The PDK used here is ASAP7 with modified .lib files: the timing, capacitance and power values were changed, while the .lef, .gds and wire RC files are unchanged. All results below are for the modified .lib, and differ from what the original PDK gives.

==> config.mk <==
export PLATFORM = asap7
export DESIGN_NAME = reg_file_wb_flat
export DESIGN_NICKNAME = d
export VERILOG_FILES = /design/src/rtl/reg_file_wb_if.sv /design/src/rtl/reg_file_wb.sv /design/src/flat_wrapper.sv
export SDC_FILE = /design/constraint.sdc
export NUM_CORES = 2
export LEC_CHECK = 0
export ABC_AREA = 0
export ABC_CLOCK_PERIOD_IN_PS = 340
export BC_NLDM_LIB_FILES = /design/modified/asap7sc7p5t_AO_RVT_FF_nldm_211120.lib /design/modified/asap7sc7p5t_INVBUF_RVT_FF_nldm_220122.lib /design/modified/asap7sc7p5t_OA_RVT_FF_nldm_211120.lib /design/modified/asap7sc7p5t_SIMPLE_RVT_FF_nldm_211120.lib /design/modified/asap7sc7p5t_SEQ_RVT_FF_nldm_220123.lib
export BUFFER_PORTS_ARGS = -buffer_cell BUFx2_ASAP7_75t_R
export CAP_MARGIN = 25
export CORE_UTILIZATION = 58
export CORNER = BC
export CTS_CLUSTER_SIZE = 20
export DETAILED_ROUTE_END_ITERATION = 8
export PLACE_DENSITY_LB_ADDON = 0.3
export SETUP_SLACK_MARGIN = 15.0
export SLEW_MARGIN = 20
export SYNTH_ARGS = -nofsm -noshare
export SYNTH_HDL_FRONTEND = slang
export SYNTH_SLANG_ARGS = --single-unit
export TNS_END_PERCENT = 1
==> constraint.sdc <==
# times in ps, capacitances in fF
create_clock -name iClk -period 340 [get_ports iClk]
set_clock_uncertainty 5 [all_clocks]
set_input_delay 51 -clock iClk [delete_from_list [all_inputs] [get_ports iClk]]
set_output_delay 51 -clock iClk [all_outputs]
set_load 1 [all_outputs]
==> src/rtl/reg_file_wb_if.sv <==
// Writeback, issue, read-port and debug signals shared between the pipeline and the register file.
// Latency and backpressure are defined by reg_file_wb; this file only bundles the wires.
// master drives the i* signals; slave (the register file) drives the o* signals.
interface reg_file_wb_if #(
    parameter int XLEN = 32
);
    logic            iRegWrite;
    logic [4:0]      iRd;
    logic [XLEN-1:0] iRegDataIn;
    logic [4:0]      iRs1;
    logic [4:0]      iRs2;
    logic [XLEN-1:0] oRs1Data;
    logic [XLEN-1:0] oRs2Data;
    logic            iIssueValid;
    logic [4:0]      iIssueRd;
    logic            oRs1Busy;
    logic            oRs2Busy;
    logic [5:0]      oPendingCount;
    logic            iDbgReq;
    logic [4:0]      iDbgAddr;
    logic            oDbgValid;
    logic [XLEN-1:0] oDbgData;

    modport master (
        output iRegWrite, iRd, iRegDataIn, iRs1, iRs2, iIssueValid, iIssueRd, iDbgReq, iDbgAddr,
        input  oRs1Data, oRs2Data, oRs1Busy, oRs2Busy, oPendingCount, oDbgValid, oDbgData
    );

    modport slave (
        input  iRegWrite, iRd, iRegDataIn, iRs1, iRs2, iIssueValid, iIssueRd, iDbgReq, iDbgAddr,
        output oRs1Data, oRs2Data, oRs1Busy, oRs2Busy, oPendingCount, oDbgValid, oDbgData
    );
endinterface

==> src/rtl/reg_file_wb.sv <==
// 32-entry register file with pending-writer scoreboard and debug read port (REGFILE_WB_BYPASS_EN adds write->read bypass).
// Latency: reads/busy combinational; writes, pending count and debug response registered (1 cycle).
// Backpressure: none; every write, issue and debug request is accepted each cycle outside reset.
module reg_file_wb #(
    parameter int XLEN = 32
) (
    input  logic         iClk,
    input  logic         iRstN,
    reg_file_wb_if.slave bus
);
    localparam int NREG = 32;

    logic [XLEN-1:0] regs_q [NREG];
    logic [XLEN-1:0] regs_d [NREG];
    logic [NREG-1:0] pend_q, pend_d;
    logic [5:0]      cnt_q, cnt_d;
    logic            dbg_vld_q, dbg_vld_d;
    logic [XLEN-1:0] dbg_dat_q, dbg_dat_d;

    logic wr_en, iss_en, set_new, clr_old;

    assign wr_en  = bus.iRegWrite && (bus.iRd != 5'd0);
    assign iss_en = bus.iIssueValid && (bus.iIssueRd != 5'd0);

    // Count only real bit transitions; a same-register issue suppresses the clear.
    assign set_new = iss_en && !pend_q[bus.iIssueRd];
    assign clr_old = wr_en && pend_q[bus.iRd] && !(iss_en && (bus.iIssueRd == bus.iRd));

    always_comb begin
        regs_d    = regs_q;
        pend_d    = pend_q;
        dbg_vld_d = bus.iDbgReq;
        dbg_dat_d = dbg_dat_q;
        if (wr_en) begin
            regs_d[bus.iRd] = bus.iRegDataIn;
            pend_d[bus.iRd] = 1'b0;
        end
        if (iss_en) begin
            pend_d[bus.iIssueRd] = 1'b1;
        end
        pend_d[0] = 1'b0;
        cnt_d = cnt_q + 6'(set_new) - 6'(clr_old);
        if (bus.iDbgReq) begin
            dbg_dat_d = (bus.iDbgAddr == 5'd0) ? '0 : regs_q[bus.iDbgAddr];
        end
    end

    always_ff @(posedge iClk) begin
        if (!iRstN) begin
            for (int i = 0; i < NREG; i++) begin
                regs_q[i] <= '0;
            end
            pend_q    <= '0;
            cnt_q     <= '0;
            dbg_vld_q <= 1'b0;
            dbg_dat_q <= '0;
        end else begin
            regs_q    <= regs_d;
            pend_q    <= pend_d;
            cnt_q     <= cnt_d;
            dbg_vld_q <= dbg_vld_d;
            dbg_dat_q <= dbg_dat_d;
        end
    end

    function automatic logic [XLEN-1:0] read_port(input logic [4:0] addr);
        logic [XLEN-1:0] val;
        val = regs_q[addr];
`ifdef REGFILE_WB_BYPASS_EN
        if (wr_en && (bus.iRd == addr)) begin
            val = bus.iRegDataIn;
        end
`endif
        if (addr == 5'd0) begin
            val = '0;
        end
        return val;
    endfunction

    function automatic logic busy_port(input logic [4:0] addr);
        logic busy;
        busy = pend_q[addr];
`ifdef REGFILE_WB_BYPASS_EN
        if (wr_en && (bus.iRd == addr) && !(iss_en && (bus.iIssueRd == addr))) begin
            busy = 1'b0;
        end
`endif
        return busy;
    endfunction

    always_comb begin
        bus.oRs1Data = read_port(bus.iRs1);
        bus.oRs2Data = read_port(bus.iRs2);
        bus.oRs1Busy = busy_port(bus.iRs1);
        bus.oRs2Busy = busy_port(bus.iRs2);
    end

    assign bus.oPendingCount = cnt_q;
    assign bus.oDbgValid     = dbg_vld_q;
    assign bus.oDbgData      = dbg_dat_q;
endmodule

==> src/flat_wrapper.sv <==
// flat-port wrapper written by rule: the top's interface ports become plain ports
module reg_file_wb_flat 
#(
    parameter int XLEN = 32
)
  (iClk, iRstN, bus_iRegWrite, bus_iRd, bus_iRegDataIn, bus_iRs1, bus_iRs2, bus_iIssueValid, bus_iIssueRd, bus_iDbgReq, bus_iDbgAddr, bus_oRs1Data, bus_oRs2Data, bus_oRs1Busy, bus_oRs2Busy, bus_oPendingCount, bus_oDbgValid, bus_oDbgData);
  reg_file_wb_if #(.XLEN(XLEN)) bus_i ();
  input  logic iClk;
  input  logic iRstN;
  input wire logic [$bits(bus_i.iRegWrite)-1:0] bus_iRegWrite;
  input wire logic [$bits(bus_i.iRd)-1:0] bus_iRd;
  input wire logic [$bits(bus_i.iRegDataIn)-1:0] bus_iRegDataIn;
  input wire logic [$bits(bus_i.iRs1)-1:0] bus_iRs1;
  input wire logic [$bits(bus_i.iRs2)-1:0] bus_iRs2;
  input wire logic [$bits(bus_i.iIssueValid)-1:0] bus_iIssueValid;
  input wire logic [$bits(bus_i.iIssueRd)-1:0] bus_iIssueRd;
  input wire logic [$bits(bus_i.iDbgReq)-1:0] bus_iDbgReq;
  input wire logic [$bits(bus_i.iDbgAddr)-1:0] bus_iDbgAddr;
  output wire logic [$bits(bus_i.oRs1Data)-1:0] bus_oRs1Data;
  output wire logic [$bits(bus_i.oRs2Data)-1:0] bus_oRs2Data;
  output wire logic [$bits(bus_i.oRs1Busy)-1:0] bus_oRs1Busy;
  output wire logic [$bits(bus_i.oRs2Busy)-1:0] bus_oRs2Busy;
  output wire logic [$bits(bus_i.oPendingCount)-1:0] bus_oPendingCount;
  output wire logic [$bits(bus_i.oDbgValid)-1:0] bus_oDbgValid;
  output wire logic [$bits(bus_i.oDbgData)-1:0] bus_oDbgData;
  assign bus_i.iRegWrite = bus_iRegWrite;
  assign bus_i.iRd = bus_iRd;
  assign bus_i.iRegDataIn = bus_iRegDataIn;
  assign bus_i.iRs1 = bus_iRs1;
  assign bus_i.iRs2 = bus_iRs2;
  assign bus_i.iIssueValid = bus_iIssueValid;
  assign bus_i.iIssueRd = bus_iIssueRd;
  assign bus_i.iDbgReq = bus_iDbgReq;
  assign bus_i.iDbgAddr = bus_iDbgAddr;
  assign bus_oRs1Data = bus_i.oRs1Data;
  assign bus_oRs2Data = bus_i.oRs2Data;
  assign bus_oRs1Busy = bus_i.oRs1Busy;
  assign bus_oRs2Busy = bus_i.oRs2Busy;
  assign bus_oPendingCount = bus_i.oPendingCount;
  assign bus_oDbgValid = bus_i.oDbgValid;
  assign bus_oDbgData = bus_i.oDbgData;
  reg_file_wb #(.XLEN(XLEN)) u_core (.iClk(iClk), .iRstN(iRstN), .bus(bus_i));
endmodule
==> asap7_excerpts/config.mk <==
# Excerpt of asap7/config.mk
# A value set with ?= is a default, which the design's own settings replace.
export DONT_USE_CELLS          = *x1p*_ASAP7* *xp*_ASAP7*
export DONT_USE_CELLS          += SDF* ICG*
export IO_PLACER_H             ?= M4
export IO_PLACER_V             ?= M5
export PLACE_DENSITY ?= 0.60
export MIN_ROUTING_LAYER       ?= M2
export MIN_CLK_ROUTING_LAYER   ?= M4
export MAX_ROUTING_LAYER       ?= M7
==> asap7_excerpts/tech.lef <==
# Excerpt of asap7/lef/asap7_tech_1x_201209.lef
LAYER M2
  TYPE ROUTING ;
  DIRECTION HORIZONTAL ;
  WIDTH 0.018 ;
  PITCH 0.045 0.036 ;
END M2
LAYER M3
  TYPE ROUTING ;
  DIRECTION VERTICAL ;
  PITCH 0.036 ;
  WIDTH 0.018 ;
END M3
LAYER M4
  TYPE ROUTING ;
  DIRECTION HORIZONTAL ;
  PITCH 0.048 ;
  WIDTH 0.024 ;
END M4
LAYER M5
  TYPE ROUTING ;
  DIRECTION VERTICAL ;
  PITCH 0.048 ;
  WIDTH 0.024 ;
END M5
LAYER M6
  TYPE ROUTING ;
  DIRECTION HORIZONTAL ;
  PITCH 0.064 ;
  WIDTH 0.032 ;
END M6
LAYER M7
  TYPE ROUTING ;
  DIRECTION VERTICAL ;
  PITCH 0.064 ;
  WIDTH 0.032 ;
  TYPE ROUTING ;
  DIRECTION VERTICAL ;
END M7
# Excerpt of asap7/lef/asap7sc7p5t_28_R_1x_220121a.lef
SITE asap7sc7p5t
  CLASS CORE ;
  SIZE 0.054 BY 0.270 ;
END asap7sc7p5t
==> asap7_excerpts/setRC.tcl <==
# Excerpt of asap7/setRC.tcl
# kohm/um and fF/um, for estimates until the routed wires are extracted.
set_layer_rc -layer M2 -resistance 4.62311E-02 -capacitance 1.84542E-01
set_layer_rc -layer M3 -resistance 3.63251E-02 -capacitance 1.53955E-01
set_layer_rc -layer M4 -resistance 2.03083E-02 -capacitance 1.89434E-01
set_layer_rc -layer M5 -resistance 1.93005E-02 -capacitance 1.71593E-01
set_layer_rc -layer M6 -resistance 1.18619E-02 -capacitance 1.76146E-01
set_layer_rc -layer M7 -resistance 1.25311E-02 -capacitance 1.47030E-01
set_wire_rc -signal -resistance 3.23151E-02 -capacitance 1.73323E-01
set_wire_rc -clock -resistance 5.13971E-02 -capacitance 1.44549E-01
==> asap7_excerpts/modified/cells.lib <==
/* modified .lib (not the original values) */
/* An excerpt, not the whole library; the values are the modified ones that the flow read. It holds,
   for a selection of cell families, the type with the most total area after synthesis. Some cells
   of the worst setup path after layout are included. Some of that path's arcs have their delay
   table, with only the index points near the path's slews and loads. Of an arc's conditions, only
   those that set its delay on the path are kept. The other tables are samples, cut to their first
   index points. All files have the units and conditions of the first. Other cells, attributes and
   tables are omitted. */
/* /design/modified/asap7sc7p5t_AO_RVT_FF_nldm_211120.lib (modified) */
library (asap7sc7p5t_AO_RVT_FF_nldm_211120) {
  delay_model : table_lookup;
  capacitive_load_unit (1,ff);
  leakage_power_unit : "1pW";
  time_unit : "1ps";
  voltage_unit : "1V";
  nom_voltage : 0.77;
  lu_table_template (delay_template_7x7_x1) {
    variable_1 : input_net_transition;
    variable_2 : total_output_net_capacitance;
  }
  cell (AO21x1_ASAP7_75t_R) {
    area : 0.08748;
    leakage_power () {
      value : 39.3672;
    }
    pin (Y) {
      direction : output;
      function : "(A1 * A2) + (B)";
    }
    pin (A1) {
      direction : input;
      capacitance : 0.706809;
    }
    pin (A2) {
      direction : input;
      capacitance : 0.722957;
    }
    pin (B) {
      direction : input;
      capacitance : 0.723288;
    }
  }
  cell (AO21x2_ASAP7_75t_R) {
    area : 0.10206;
    pin (Y) {
      direction : output;
      function : "(A1 * A2) + (B)";
      timing () {
        related_pin : "A2";
        timing_sense : positive_unate;
        timing_type : combinational;
        cell_fall (delay_template_7x7_x1) {
          index_1 ("5, 10, 20, 40");
          index_2 ("2.88, 5.76, 11.52");
          values ( \
            "21.5108, 26.1087, 34.197", \
            "22.9979, 27.6133, 35.6908", \
            "26.3723, 30.9618, 38.9994", \
            "31.8179, 36.5178, 44.7403" \
          );
        }
      }
    }
    pin (A1) {
      direction : input;
      capacitance : 0.706384;
    }
    pin (A2) {
      direction : input;
      capacitance : 0.724536;
    }
    pin (B) {
      direction : input;
      capacitance : 0.724825;
    }
  }
}
/* /design/modified/asap7sc7p5t_INVBUF_RVT_FF_nldm_220122.lib (modified) */
library (asap7sc7p5t_INVBUF_RVT_FF_nldm_211120) {
  lu_table_template (delay_template_7x7_x1) {
    variable_1 : input_net_transition;
    variable_2 : total_output_net_capacitance;
  }
  cell (BUFx2_ASAP7_75t_R) {
    area : 0.0729;
    leakage_power () {
      value : 43.4893;
    }
    pin (Y) {
      direction : output;
      function : "A";
    }
    pin (A) {
      direction : input;
      capacitance : 0.68668;
    }
  }
  cell (BUFx3_ASAP7_75t_R) {
    area : 0.08748;
    pin (Y) {
      direction : output;
      function : "A";
      timing () {
        related_pin : "A";
        timing_sense : positive_unate;
        timing_type : combinational;
        cell_fall (delay_template_7x7_x1) {
          index_1 ("20, 40");
          index_2 ("1.44, 2.88");
          values ( \
            "19.742, 21.6231", \
            "25.1046, 27.1364" \
          );
        }
      }
    }
    pin (A) {
      direction : input;
      capacitance : 0.82528;
    }
  }
  cell (BUFx6f_ASAP7_75t_R) {
    area : 0.1458;
    pin (Y) {
      direction : output;
      function : "A";
      timing () {
        related_pin : "A";
        timing_sense : positive_unate;
        timing_type : combinational;
        cell_rise (delay_template_7x7_x1) {
          index_1 ("40, 80");
          index_2 ("11.52, 23.04");
          values ( \
            "27.5173, 33.8632", \
            "33.0265, 39.3823" \
          );
        }
      }
    }
    pin (A) {
      direction : input;
      capacitance : 1.58646;
    }
  }
  cell (BUFx8_ASAP7_75t_R) {
    area : 0.17496;
    pin (Y) {
      direction : output;
      function : "A";
      timing () {
        related_pin : "A";
        timing_sense : positive_unate;
        timing_type : combinational;
        cell_fall (delay_template_7x7_x1) {
          index_1 ("5, 10");
          index_2 ("23.04, 46.08");
          values ( \
            "29.2686, 38.0519", \
            "31.1813, 39.9608" \
          );
        }
      }
    }
    pin (A) {
      direction : input;
      capacitance : 1.11646;
    }
  }
  cell (INVx1_ASAP7_75t_R) {
    area : 0.04374;
    leakage_power () {
      value : 16.6343;
    }
    pin (Y) {
      direction : output;
      function : "!A";
      timing () {
        related_pin : "A";
        timing_sense : negative_unate;
        timing_type : combinational;
        cell_fall (delay_template_7x7_x1) {
          index_1 ("10, 20");
          index_2 ("0.72, 1.44, 2.88");
          values ( \
            "6.9152, 9.28595, 13.3025", \
            "8.70644, 11.8874, 16.7999" \
          );
        }
      }
    }
    pin (A) {
      direction : input;
      capacitance : 0.834134;
    }
  }
}
/* /design/modified/asap7sc7p5t_OA_RVT_FF_nldm_211120.lib (modified) */
library (asap7sc7p5t_OA_RVT_FF_nldm_211120) {
  lu_table_template (delay_template_7x7_x1) {
    variable_1 : input_net_transition;
    variable_2 : total_output_net_capacitance;
  }
  power_lut_template (power_template_7x7_x1) {
    variable_1 : input_transition_time;
    variable_2 : total_output_net_capacitance;
  }
  cell (OA211x2_ASAP7_75t_R) {
    area : 0.11664;
    leakage_power () {
      value : 84.5999;
    }
    pin (Y) {
      direction : output;
      function : "(A1 * B * C) + (A2 * B * C)";
      timing () {
        related_pin : "B";
        timing_sense : positive_unate;
        timing_type : combinational;
        when : "(A1 * A2 * C)";
        cell_fall (delay_template_7x7_x1) {
          index_1 ("5, 10");
          index_2 ("1.44, 2.88");
          values ( \
            "30.1737, 33.5708", \
            "32.0423, 35.4355" \
          );
        }
      }
      internal_power () {
        related_pin : "C";
        when : "(!A1 * A2 * B)";
        rise_power (power_template_7x7_x1) {
          index_1 ("5, 10, 20");
          index_2 ("1.44, 2.88");
          values ( \
            "0.135448, 0.138989", \
            "0.134192, 0.137613", \
            "0.132633, 0.135523" \
          );
        }
      }
    }
    pin (A1) {
      direction : input;
      capacitance : 0.698104;
    }
    pin (A2) {
      direction : input;
      capacitance : 0.735841;
    }
    pin (B) {
      direction : input;
      capacitance : 0.563752;
    }
    pin (C) {
      direction : input;
      capacitance : 0.576967;
    }
  }
}
/* /design/modified/asap7sc7p5t_SIMPLE_RVT_FF_nldm_211120.lib (modified) */
library (asap7sc7p5t_SIMPLE_RVT_FF_nldm_250407) {
  lu_table_template (delay_template_7x7) {
    variable_1 : input_net_transition;
    variable_2 : total_output_net_capacitance;
  }
  power_lut_template (power_template_7x7) {
    variable_1 : input_transition_time;
    variable_2 : total_output_net_capacitance;
  }
  cell (AND2x2_ASAP7_75t_R) {
    area : 0.08748;
    cell_leakage_power : 59.4032;
    leakage_power () {
      value : 59.4032;
    }
    pin (Y) {
      direction : output;
      function : "(A * B)";
      timing () {
        related_pin : "A";
        timing_sense : positive_unate;
        timing_type : combinational;
        cell_rise (delay_template_7x7) {
          index_1 ("5, 10");
          index_2 ("1.44, 2.88");
          values ( \
            "18.0316, 21.1191", \
            "19.2351, 22.3197" \
          );
        }
      }
    }
    pin (A) {
      direction : input;
      capacitance : 0.627735;
    }
    pin (B) {
      direction : input;
      capacitance : 0.640482;
    }
  }
  cell (FAx1_ASAP7_75t_R) {
    area : 0.20412;
    cell_leakage_power : 107.618;
    leakage_power () {
      value : 107.618;
    }
    pin (CON) {
      direction : output;
      function : "(!A * !B) + (!A * !CI) + (!B * !CI)";
      timing () {
        related_pin : "A";
        timing_sense : negative_unate;
        timing_type : combinational;
        cell_rise (delay_template_7x7) {
          index_1 ("5, 10, 20");
          index_2 ("0.72, 1.44");
          values ( \
            "16.5744, 21.0347", \
            "18.1725, 22.6477", \
            "21.0958, 25.5708" \
          );
        }
      }
    }
    pin (SN) {
      direction : output;
      function : "(A * B * !CI) + (A * !B * CI) + (!A * B * CI) + (!A * !B * !CI)";
    }
    pin (A) {
      direction : input;
      capacitance : 2.32934;
    }
    pin (B) {
      direction : input;
      capacitance : 2.55586;
    }
    pin (CI) {
      direction : input;
      capacitance : 1.88247;
    }
  }
  cell (NAND2x1_ASAP7_75t_R) {
    area : 0.08748;
    cell_leakage_power : 31.3998;
    leakage_power () {
      value : 31.3998;
    }
    pin (Y) {
      direction : output;
      function : "(!A) + (!B)";
      timing () {
        related_pin : "A";
        timing_sense : negative_unate;
        timing_type : combinational;
        cell_rise (delay_template_7x7) {
          index_1 ("5, 10");
          index_2 ("0.72, 1.44, 2.88");
          values ( \
            "9.38348, 11.8062, 16.5157", \
            "11.3667, 13.8039, 18.5454" \
          );
        }
      }
      internal_power () {
        related_pin : "B";
        rise_power (power_template_7x7) {
          index_1 ("5, 10, 20");
          index_2 ("0.72, 1.44, 2.88");
          values ( \
            "0.157985, 0.172729, 0.186219", \
            "0.144092, 0.156883, 0.171762", \
            "0.13918, 0.146832, 0.157099" \
          );
        }
      }
    }
    pin (A) {
      direction : input;
      capacitance : 1.20846;
    }
    pin (B) {
      direction : input;
      capacitance : 1.21022;
    }
  }
  cell (NOR2x1_ASAP7_75t_R) {
    area : 0.08748;
    cell_leakage_power : 21.1015;
    leakage_power () {
      value : 21.1015;
    }
    pin (Y) {
      direction : output;
      function : "(!A * !B)";
      timing () {
        related_pin : "A";
        timing_sense : negative_unate;
        timing_type : combinational;
        cell_rise (delay_template_7x7) {
          index_1 ("5, 10, 20");
          index_2 ("0.72, 1.44");
          values ( \
            "10.1594, 12.9879", \
            "11.9842, 14.903", \
            "14.3352, 17.8152" \
          );
        }
      }
    }
    pin (A) {
      direction : input;
      capacitance : 1.27464;
    }
    pin (B) {
      direction : input;
      capacitance : 1.2919;
    }
  }
  cell (OR3x1_ASAP7_75t_R) {
    area : 0.08748;
    cell_leakage_power : 32.0349;
    leakage_power () {
      value : 32.0349;
    }
    pin (Y) {
      direction : output;
      function : "(A) + (B) + (C)";
      timing () {
        related_pin : "A";
        timing_sense : positive_unate;
        timing_type : combinational;
        cell_rise (delay_template_7x7) {
          index_1 ("5, 10, 20");
          index_2 ("0.72, 1.44, 2.88");
          values ( \
            "9.28654, 11.2215, 14.8482", \
            "10.5947, 12.5321, 16.1658", \
            "12.3816, 14.3469, 18.0304" \
          );
        }
      }
    }
    pin (A) {
      direction : input;
      capacitance : 0.817119;
    }
    pin (B) {
      direction : input;
      capacitance : 0.766484;
    }
    pin (C) {
      direction : input;
      capacitance : 0.807835;
    }
  }
  cell (XOR2x2_ASAP7_75t_R) {
    area : 0.16038;
    cell_leakage_power : 64.6652;
    leakage_power () {
      value : 64.6652;
    }
    pin (Y) {
      direction : output;
      function : "(A * !B) + (!A * B)";
      timing () {
        related_pin : "A";
        timing_sense : non_unate;
        timing_type : combinational;
        cell_rise (delay_template_7x7) {
          index_1 ("5, 10, 20");
          index_2 ("1.44, 2.88");
          values ( \
            "19.2461, 21.4001", \
            "20.4687, 22.6261", \
            "22.5949, 24.7541" \
          );
        }
      }
    }
    pin (A) {
      direction : input;
      capacitance : 1.12528;
    }
    pin (B) {
      direction : input;
      capacitance : 1.22237;
    }
  }
}
/* /design/modified/asap7sc7p5t_SEQ_RVT_FF_nldm_220123.lib (modified) */
library (asap7sc7p5t_SEQ_RVT_FF_nldm_220123) {
  lu_table_template (delay_template_7x7) {
    variable_1 : input_net_transition;
    variable_2 : total_output_net_capacitance;
  }
  power_lut_template (passive_power_template_7x1) {
    variable_1 : input_transition_time;
  }
  cell (DFFHQNx1_ASAP7_75t_R) {
    area : 0.2916;
    leakage_power () {
      value : 82.8839;
    }
    pin (QN) {
      direction : output;
      function : "IQN";
      timing () {
        related_pin : "CLK";
        timing_sense : non_unate;
        timing_type : rising_edge;
        cell_rise (delay_template_7x7) {
          index_1 ("5, 10");
          index_2 ("0.72, 1.44, 2.88");
          values ( \
            "29.3668, 32.265, 37.0036", \
            "30.7352, 33.5988, 38.3428" \
          );
        }
      }
    }
    pin (CLK) {
      direction : input;
      capacitance : 0.563771;
      internal_power () {
        when : "(!D * !QN)";
        fall_power (passive_power_template_7x1) {
          index_1 ("5, 10");
          values ( \
            "0.540154, 0.535794" \
          );
        }
      }
    }
    pin (D) {
      direction : input;
      capacitance : 0.671058;
    }
    ff (IQN,IQNN) {
      clocked_on : "CLK";
      next_state : "!D";
    }
  }
}
# results with the modified .lib
# --- Yosys cells after proc, flatten, opt, wreduce, memory -nomap -nowiden ---
# Index checks and enable logic that the tools add are counted.
# Widths: inputs -> output; s select.
word_totals:
  register_bits: 1095
  word_cells: 103
classes:
  n_addsub: 2
  n_bitwise: 7
  muxes: 29
  order_cmp: 11
  n_reduce_logical: 16
  eq_ne: 1
op_table:
  columns: ["cell", "n"]
  rows:
  - ["$bwmux 1024", 1]
  - ["$bmux 32 s5", 3]
  - ["$mux 32", 12]
  - ["$demux 32 s5", 1]
  - ["$and 32x32->32", 1]
  - ["$not 32->32", 1]
  - ["$or 32x32->32", 1]
  - ["$ge 6x6->1 const B", 4]
  - ["$lt 5x6->1 const B", 4]
  - ["$not 5->6", 4]
  - ["$bmux 1 s5", 4]
  - ["$logic_not 5->1", 3]
  - ["$demux 1 s5", 2]
  - ["$ge 5x1->1 const B", 2]
  - ["$reduce_bool 5->1", 2]
  - ["$logic_and 1x1->1", 9]
  - ["$add 6x1->6", 1]
  - ["$lt 6x1->1 const B", 1]
  - ["$mux 1", 6]
  - ["$sub 6x1->6", 1]
  - ["$eq 5x5->1", 1]
  - ["$logic_not 1->1", 2]

# --- Depth between registers and ports, before layout ---
logic_depth:
  depth_word: 9
  ltp_mapped: 14

# --- Least setup slack after synthesis ---
# No wires, ideal clock.
synth_path:
  path_type: "input to register"
  startpoint: "input bus_iRd[1]"
  endpoint: "register u_core.cnt_q[4] (netlist: u_core.bus.oPendingCount[4])"
  setup_time_ps: 13.3
  required_time_ps: 321.7
  path_buffers: 2
  path_stages: 14
  setup_slack_ps: -32.6
  arrival_time_ps: 354.3
  cell_sequence: "BUFx6f BUFx12f NAND2x1 OA211x2 OA21x2 OR5x1 OA21x2 XNOR2x2 OR2x2 FAx1 NOR2x1 AO21x1 XNOR2x2 AND2x2"
synth_via:
  elab_chain_cells: 5
  word_cells_on_any_way: 10
  classes_between: "add/sub (1); eq/ne (1); mux (2); reduce/logical (6)"
synth_rtl:
  columns: ["element", "line_no", "source"]
  rows:
  - ["start: declaration", "flat_wrapper.sv:11", "input wire logic [$bits(bus_i.iRd)-1:0] bus_iRd;"]
  - ["$bmux 1 s5, or another cell as far along", "reg_file_wb.sv:27", "assign clr_old = wr_en && pend_q[bus.iRd] && !(iss_en && (bus.iIssueRd == bus.iRd));"]
  - ["$mux 1 (implied by the code), or another cell as far along", "reg_file_wb.sv:27", null]
  - ["$logic_and 1x1->1 / $logic_not 1->1 (equally long branches)", "reg_file_wb.sv:27", null]
  - ["$logic_and 1x1->1 *", "reg_file_wb.sv:27", null]
  - ["$sub 6x1->6 *", "reg_file_wb.sv:42", "cnt_d = cnt_q + 6'(set_new) - 6'(clr_old);"]
  - ["end signal: assignment", "reg_file_wb.sv:60", "cnt_q <= cnt_d;"]
  - ["end: declaration", "reg_file_wb.sv:16", "logic [5:0] cnt_q, cnt_d;"]
# Every way passes the cells marked *; elsewhere a longest branch is shown, timed or not. The select of a mux whose other input is x is not followed.
# A chain may end at the register's enable or synchronous reset.

# --- Worst setup path in the final report ---
layout_path:
  startpoint: "input bus_iRs1[0]"
  endpoint: "output bus_oRs1Data[15]"
layout_via:
  elab_chain_cells: 5
  word_cells_on_any_way: 6
  classes_between: "mux (4); bitwise (1); reduce/logical (1)"
layout_rtl:
  columns: ["element", "line_no", "source"]
  rows:
  - ["start: declaration", "flat_wrapper.sv:13", "input wire logic [$bits(bus_i.iRs1)-1:0] bus_iRs1;"]
  - ["$not 5->6 (implied by the code)", "reg_file_wb.sv:68", "val = regs_q[addr];"]
  - ["$bmux 32 s5", "reg_file_wb.sv:68", null]
  - ["$mux 32 (implied by the code) (2 in a row)", "reg_file_wb.sv:68", null]
  - ["$mux 32 *", "reg_file_wb.sv:74", "if (addr == 5'd0) begin"]
  - ["end: declaration", "flat_wrapper.sv:19", "output wire logic [$bits(bus_i.oRs1Data)-1:0] bus_oRs1Data;"]
# Marked as above.

# --- Cells and area after synthesis, for the excerpt's cell types ---
synth_cell_usage:
  columns: ["cell", "n", "total_area_um2"]
  rows:
  - ["DFFHQNx1", 1062, 309.679]
  - ["OA211x2", 2016, 235.146]
  - ["NAND2x1", 1583, 138.481]
  - ["AO21x1", 1450, 126.846]
  - ["BUFx2", 1089, 79.388]
  - ["AND2x2", 451, 39.453]
  - ["INVx1", 705, 30.837]
  - ["OR3x1", 347, 30.356]
  - ["NOR2x1", 186, 16.271]
  - ["BUFx3", 38, 3.324]
  - ["XOR2x2", 6, 0.962]
  - ["BUFx6f", 6, 0.875]
  - ["FAx1", 1, 0.204]
  - ["other types (22)", 825, 90.775]
  - ["total", 9765, 1102.598]

# --- Worst setup path after layout, arc by arc ---
# With extracted wires. A load is pins plus wire; the timer also models wire resistance, so a delay can differ from the table's value at that load.
layout_path_start:
  path_type: "input to output"
  input_arrival_ps: 51.0
layout_path_arcs:
  columns: ["cell", "pins", "edges", "wire_delay_in_ps", "in_slew_ps", "fanout", "output_load_fF", "cell_delay_ps"]
  rows:
  - ["BUFx8", "A to Y", "fall to fall", 0.1, 0.2, 13, 30.13, 21.9]
  - ["INVx6", "A to Y", "fall to rise", 26.4, 86.8, 10, 23.22, 37.8]
  - ["BUFx6f", "A to Y", "rise to rise", 5.5, 56.4, 16, 21.82, 31.8]
  - ["AO21x1", "A2 to Y", "rise to rise", 9.6, 44.4, 1, 0.96, 22.2]
  - ["OA211x2", "A2 to Y", "rise to rise", 0.1, 11.0, 1, 0.86, 22.7]
  - ["INVx1", "A to Y", "rise to fall", 0.0, 10.0, 1, 0.60, 6.5]
  - ["OA211x2", "B to Y", "fall to fall", 0.0, 6.9, 1, 0.76, 29.3]
  - ["AO21x1", "B to Y", "fall to fall", 0.0, 11.3, 1, 1.57, 21.1]
  - ["AO21x2", "A2 to Y", "fall to fall", 0.3, 14.2, 1, 5.04, 26.7]
  - ["BUFx3", "A to Y", "fall to fall", 2.7, 22.5, 1, 2.70, 21.8]
layout_path_end:
  arrival_time_ps: 338.3
  required_time_ps: 284.0
  setup_slack_ps: -54.3

# results with the modified .lib
==> impl_results.md <==
- Clk root buf: BUFx16f
- Hold Path Class: in2reg
- CP Launch Type: primary input
- Synth warn: 1
- CP Class: in2out
- Full die area: 2079 um2
- CTS tree: done
- Placer Congestion: 0.6527
- Max Fclk: 2536 MHz
- Max-slew headroom: 39.26%
- Clock Path Buffers: 3
- Final total power: 10.53 mW
- Ys async rst share: 0%
- Syn_nets: 9828
- Num rows: 161
- M4 WL post-DR: 8639 um
- Violated checks: negative setup slack
- Slew Limit Fails: 0
- Unrepaired setup endpoints after global routing: true
- Worst hold margin: 17.10 ps
- Drt first pass iters: 6
- Final worst path period share: 116.0%
- Setup Viol. Count Final: 66
- PwrDens: 8898 nW/um2
- I/O pin cnt: 167
- Port Buf Inserts: 166
- Total global-route track usage: 21.93%
- CTS sink cnt: 1062
- Crit path time final: 394.3 ps
- Cells after synthesis: 9765
- Avg WL per Cell: 3.961 um
- Syn Std Cell Area: 1103 um2
- Status: finished, violations left
- Slew @ Worst Pin: 194.4 ps
- Die height: 45.60 um
- Yosys cell types: 35
- Max-cap violations: 0
- CTS H-tree depth: 2
- Vias in the first global route: 85.06k
- Final Hold Viols: 0
- Worst-Skew Late Latency: 102 ps
- Synth-to-layout area growth: 7.374%
- Final WS setup: -54.29 ps
- Number of CTS-inserted buffers: 59
- Placed cell areas: 1148 um2
- #FFs+latches synth: 1062
- Commonest cells after routing, fill and taps aside: OA211x2 (2016), NAND2x1 (1552), AO21x1 (1442)
- Fin nets: 9849
- CTS clock-pin slew for the worst setup and hold paths: 20 ps
- M3 wire len: 18700 um
- Req. time, crit path: 284 ps
- Largest net degree at the start of global routing: 93
- Fill count: 9716
- Remaining antenna violation count: 0
- Syn_area_per_cell: 0.1129 um2
- # diodes: 0
- Initial Util: 58.28%
- Vias per cell: 10.05
- Most common cell after layout, fill and taps aside: OA211x2
- Pleak: 502.3 nW
- Worst-path maximum fanout: 16
- Routed via count: 102.4k
- Initial DRC Count: 3823
- Crit path arrival time: 338 ps
- Dominant synthesized flop cell: DFFHQNx1
- Hpwl dp: 27190 um
- Final WL: 40370 um
- Post-layout util: 62.57%
- Post-synthesis sequential area ratio: 28.09%
- Core ar.: 1892 um2
- Remaining global-route overflow: 0
- DRT M2 WL: 10380 um
- CP endpoint kind: output pin
- Die X: 45.60 um
- Fraction of layout cells with a size suffix above 1: 42.03%
- Fin area: 1184 um2
- First-pass GRT wire length: 55440 um
- DR DRC count: 0
- Dpl ws: -41.82 ps
- Peak VDD IR: 10200 uV
-- layer usage --
layer	track usage, %	vias up	share of wire [%]
M3	43.67	12133	46
M6	0.6959	10	0.48
M2	45.22	54002	26
M5	7.772	106	6.0
M1	-	34499	-
M7	0.04483	-	0.069
M4	10.57	1674	21
-- metrics by stage --
stage / instances / TNS, ps
after floorplan: 9765 / -41.50
after global placement: 10086 / -2470
after detailed placement: 10086 / -2550
after CTS: 10162 / -2286
after global routing: 10192 / -2524
final: 10192 / -2788
-- synthesized netlist by cell type (2+ instances only) --
cell type / count / share of area, %
BUFx3: 38 / 0.30
AOI21x1: 71 / 0.75
AND3x1: 137 / 1.1
INVx2: 3 / 0.016
OA211x2: 2016 / 21
DFFHQNx1: 1062 / 28
OR3x1: 347 / 2.8
NOR2x1: 186 / 1.5
BUFx6f: 6 / 0.079
BUFx2: 1089 / 7.2
OA21x2: 301 / 2.8
AO21x1: 1450 / 12
NAND3x1: 2 / 0.029
AOI211x1: 2 / 0.032
XOR2x2: 6 / 0.087
BUFx12f: 2 / 0.048
INVx1: 705 / 2.8
AO33x2: 3 / 0.040
OAI21x1: 28 / 0.30
AND4x1: 4 / 0.037
OR2x2: 52 / 0.41
XNOR2x2: 5 / 0.073
AO221x1: 137 / 1.8
OR5x1: 7 / 0.074
OR4x1: 9 / 0.083
BUFx4f: 2 / 0.021
NAND2x1: 1583 / 13
AND2x2: 451 / 3.6
AO32x1: 55 / 0.58
-- critical path: stages --
cell     delay [ps]
BUFx8            22
INVx6            38
BUFx6f           32
AO21x1           22
OA211x2          23
INVx1             7
OA211x2          29
AO21x1           21
AO21x2           27
BUFx3            22
-- final cells by class --
| type | count | area [um2] | share of cell area, % |
|---|---|---|---|
| clock buffer | 62 | 25.44 | 2.149 |
| clock inverter | 2 | 0.3353 | 0.02833 |
| inverter | 708 | 31.64 | 2.672 |
| multi-input combinational | 6857 | 681.0 | 57.52 |
| sequential | 1062 | 310.3 | 26.21 |
| tap | 403 | 11.75 | 0.9926 |
| timing repair buffer | 1097 | 123.3 | 10.41 |
| timing repair inverter | 1 | 0.08748 | 0.007389 |
-- where the power goes --
part / switching [mW] / internal (mW)
Combinational: 1.67 / 1.05
Clock: 1.87 / 2.30
Sequential: 0.0935 / 3.56
-- cell families (layout without fill, tap and decap cells) --
| logic type | Yosys count | in the layout | synth area share, % |
|---|---|---|---|
| AOI/OAI and AO/OA | 4063 | 4063 | 39.13 |
| and+or+nand+nor | 2782 | 2782 | 22.13 |
| buffers and inverters | 1846 | 1870 | 10.47 |
| DFF | 1062 | 1062 | 28.09 |
| xor gates and xnor gates | 11 | 11 | 0.1600 |
| adders and majority gates | 1 | 1 | 0.01851 |
-- registers in the layout, summed over array words and instances, names as in the netlist --
name	count
u_core.bus.oPendingCount	6
u_core.bus.oDbgData	32
u_core.regs_q	992
u_core.pend_q	31
u_core.bus.oDbgValid	1
-- path summary, 6_finish.rpt --
| path | start | to | slack [ps] | depth (start not counted) |
|---|---|---|---|---|
| setup reg to reg | u_core.pend_q[29] | u_core.bus.oPendingCount[4] | 4 | 12 |
| hold / removal | bus_iRegDataIn[15] | u_core.regs_q[79] | 17 | 2 |
| setup / recovery | bus_iRs1[0] | bus_oRs1Data[15] | -54 | 10 |
| hold reg to reg | u_core.bus.oDbgData[20] | u_core.bus.oDbgData[20] | 50 | 2 |
-- repair_timing --
action,CTS,global route
setup endpoints to repair,67,67
setup buffers,7,21
resized for setup,114,75
hold buffers,5,0
cloned,0,9
pin swaps,26,9
hold endpoints to repair,11,0
Note: power is estimated with default switching activity, not from simulation.
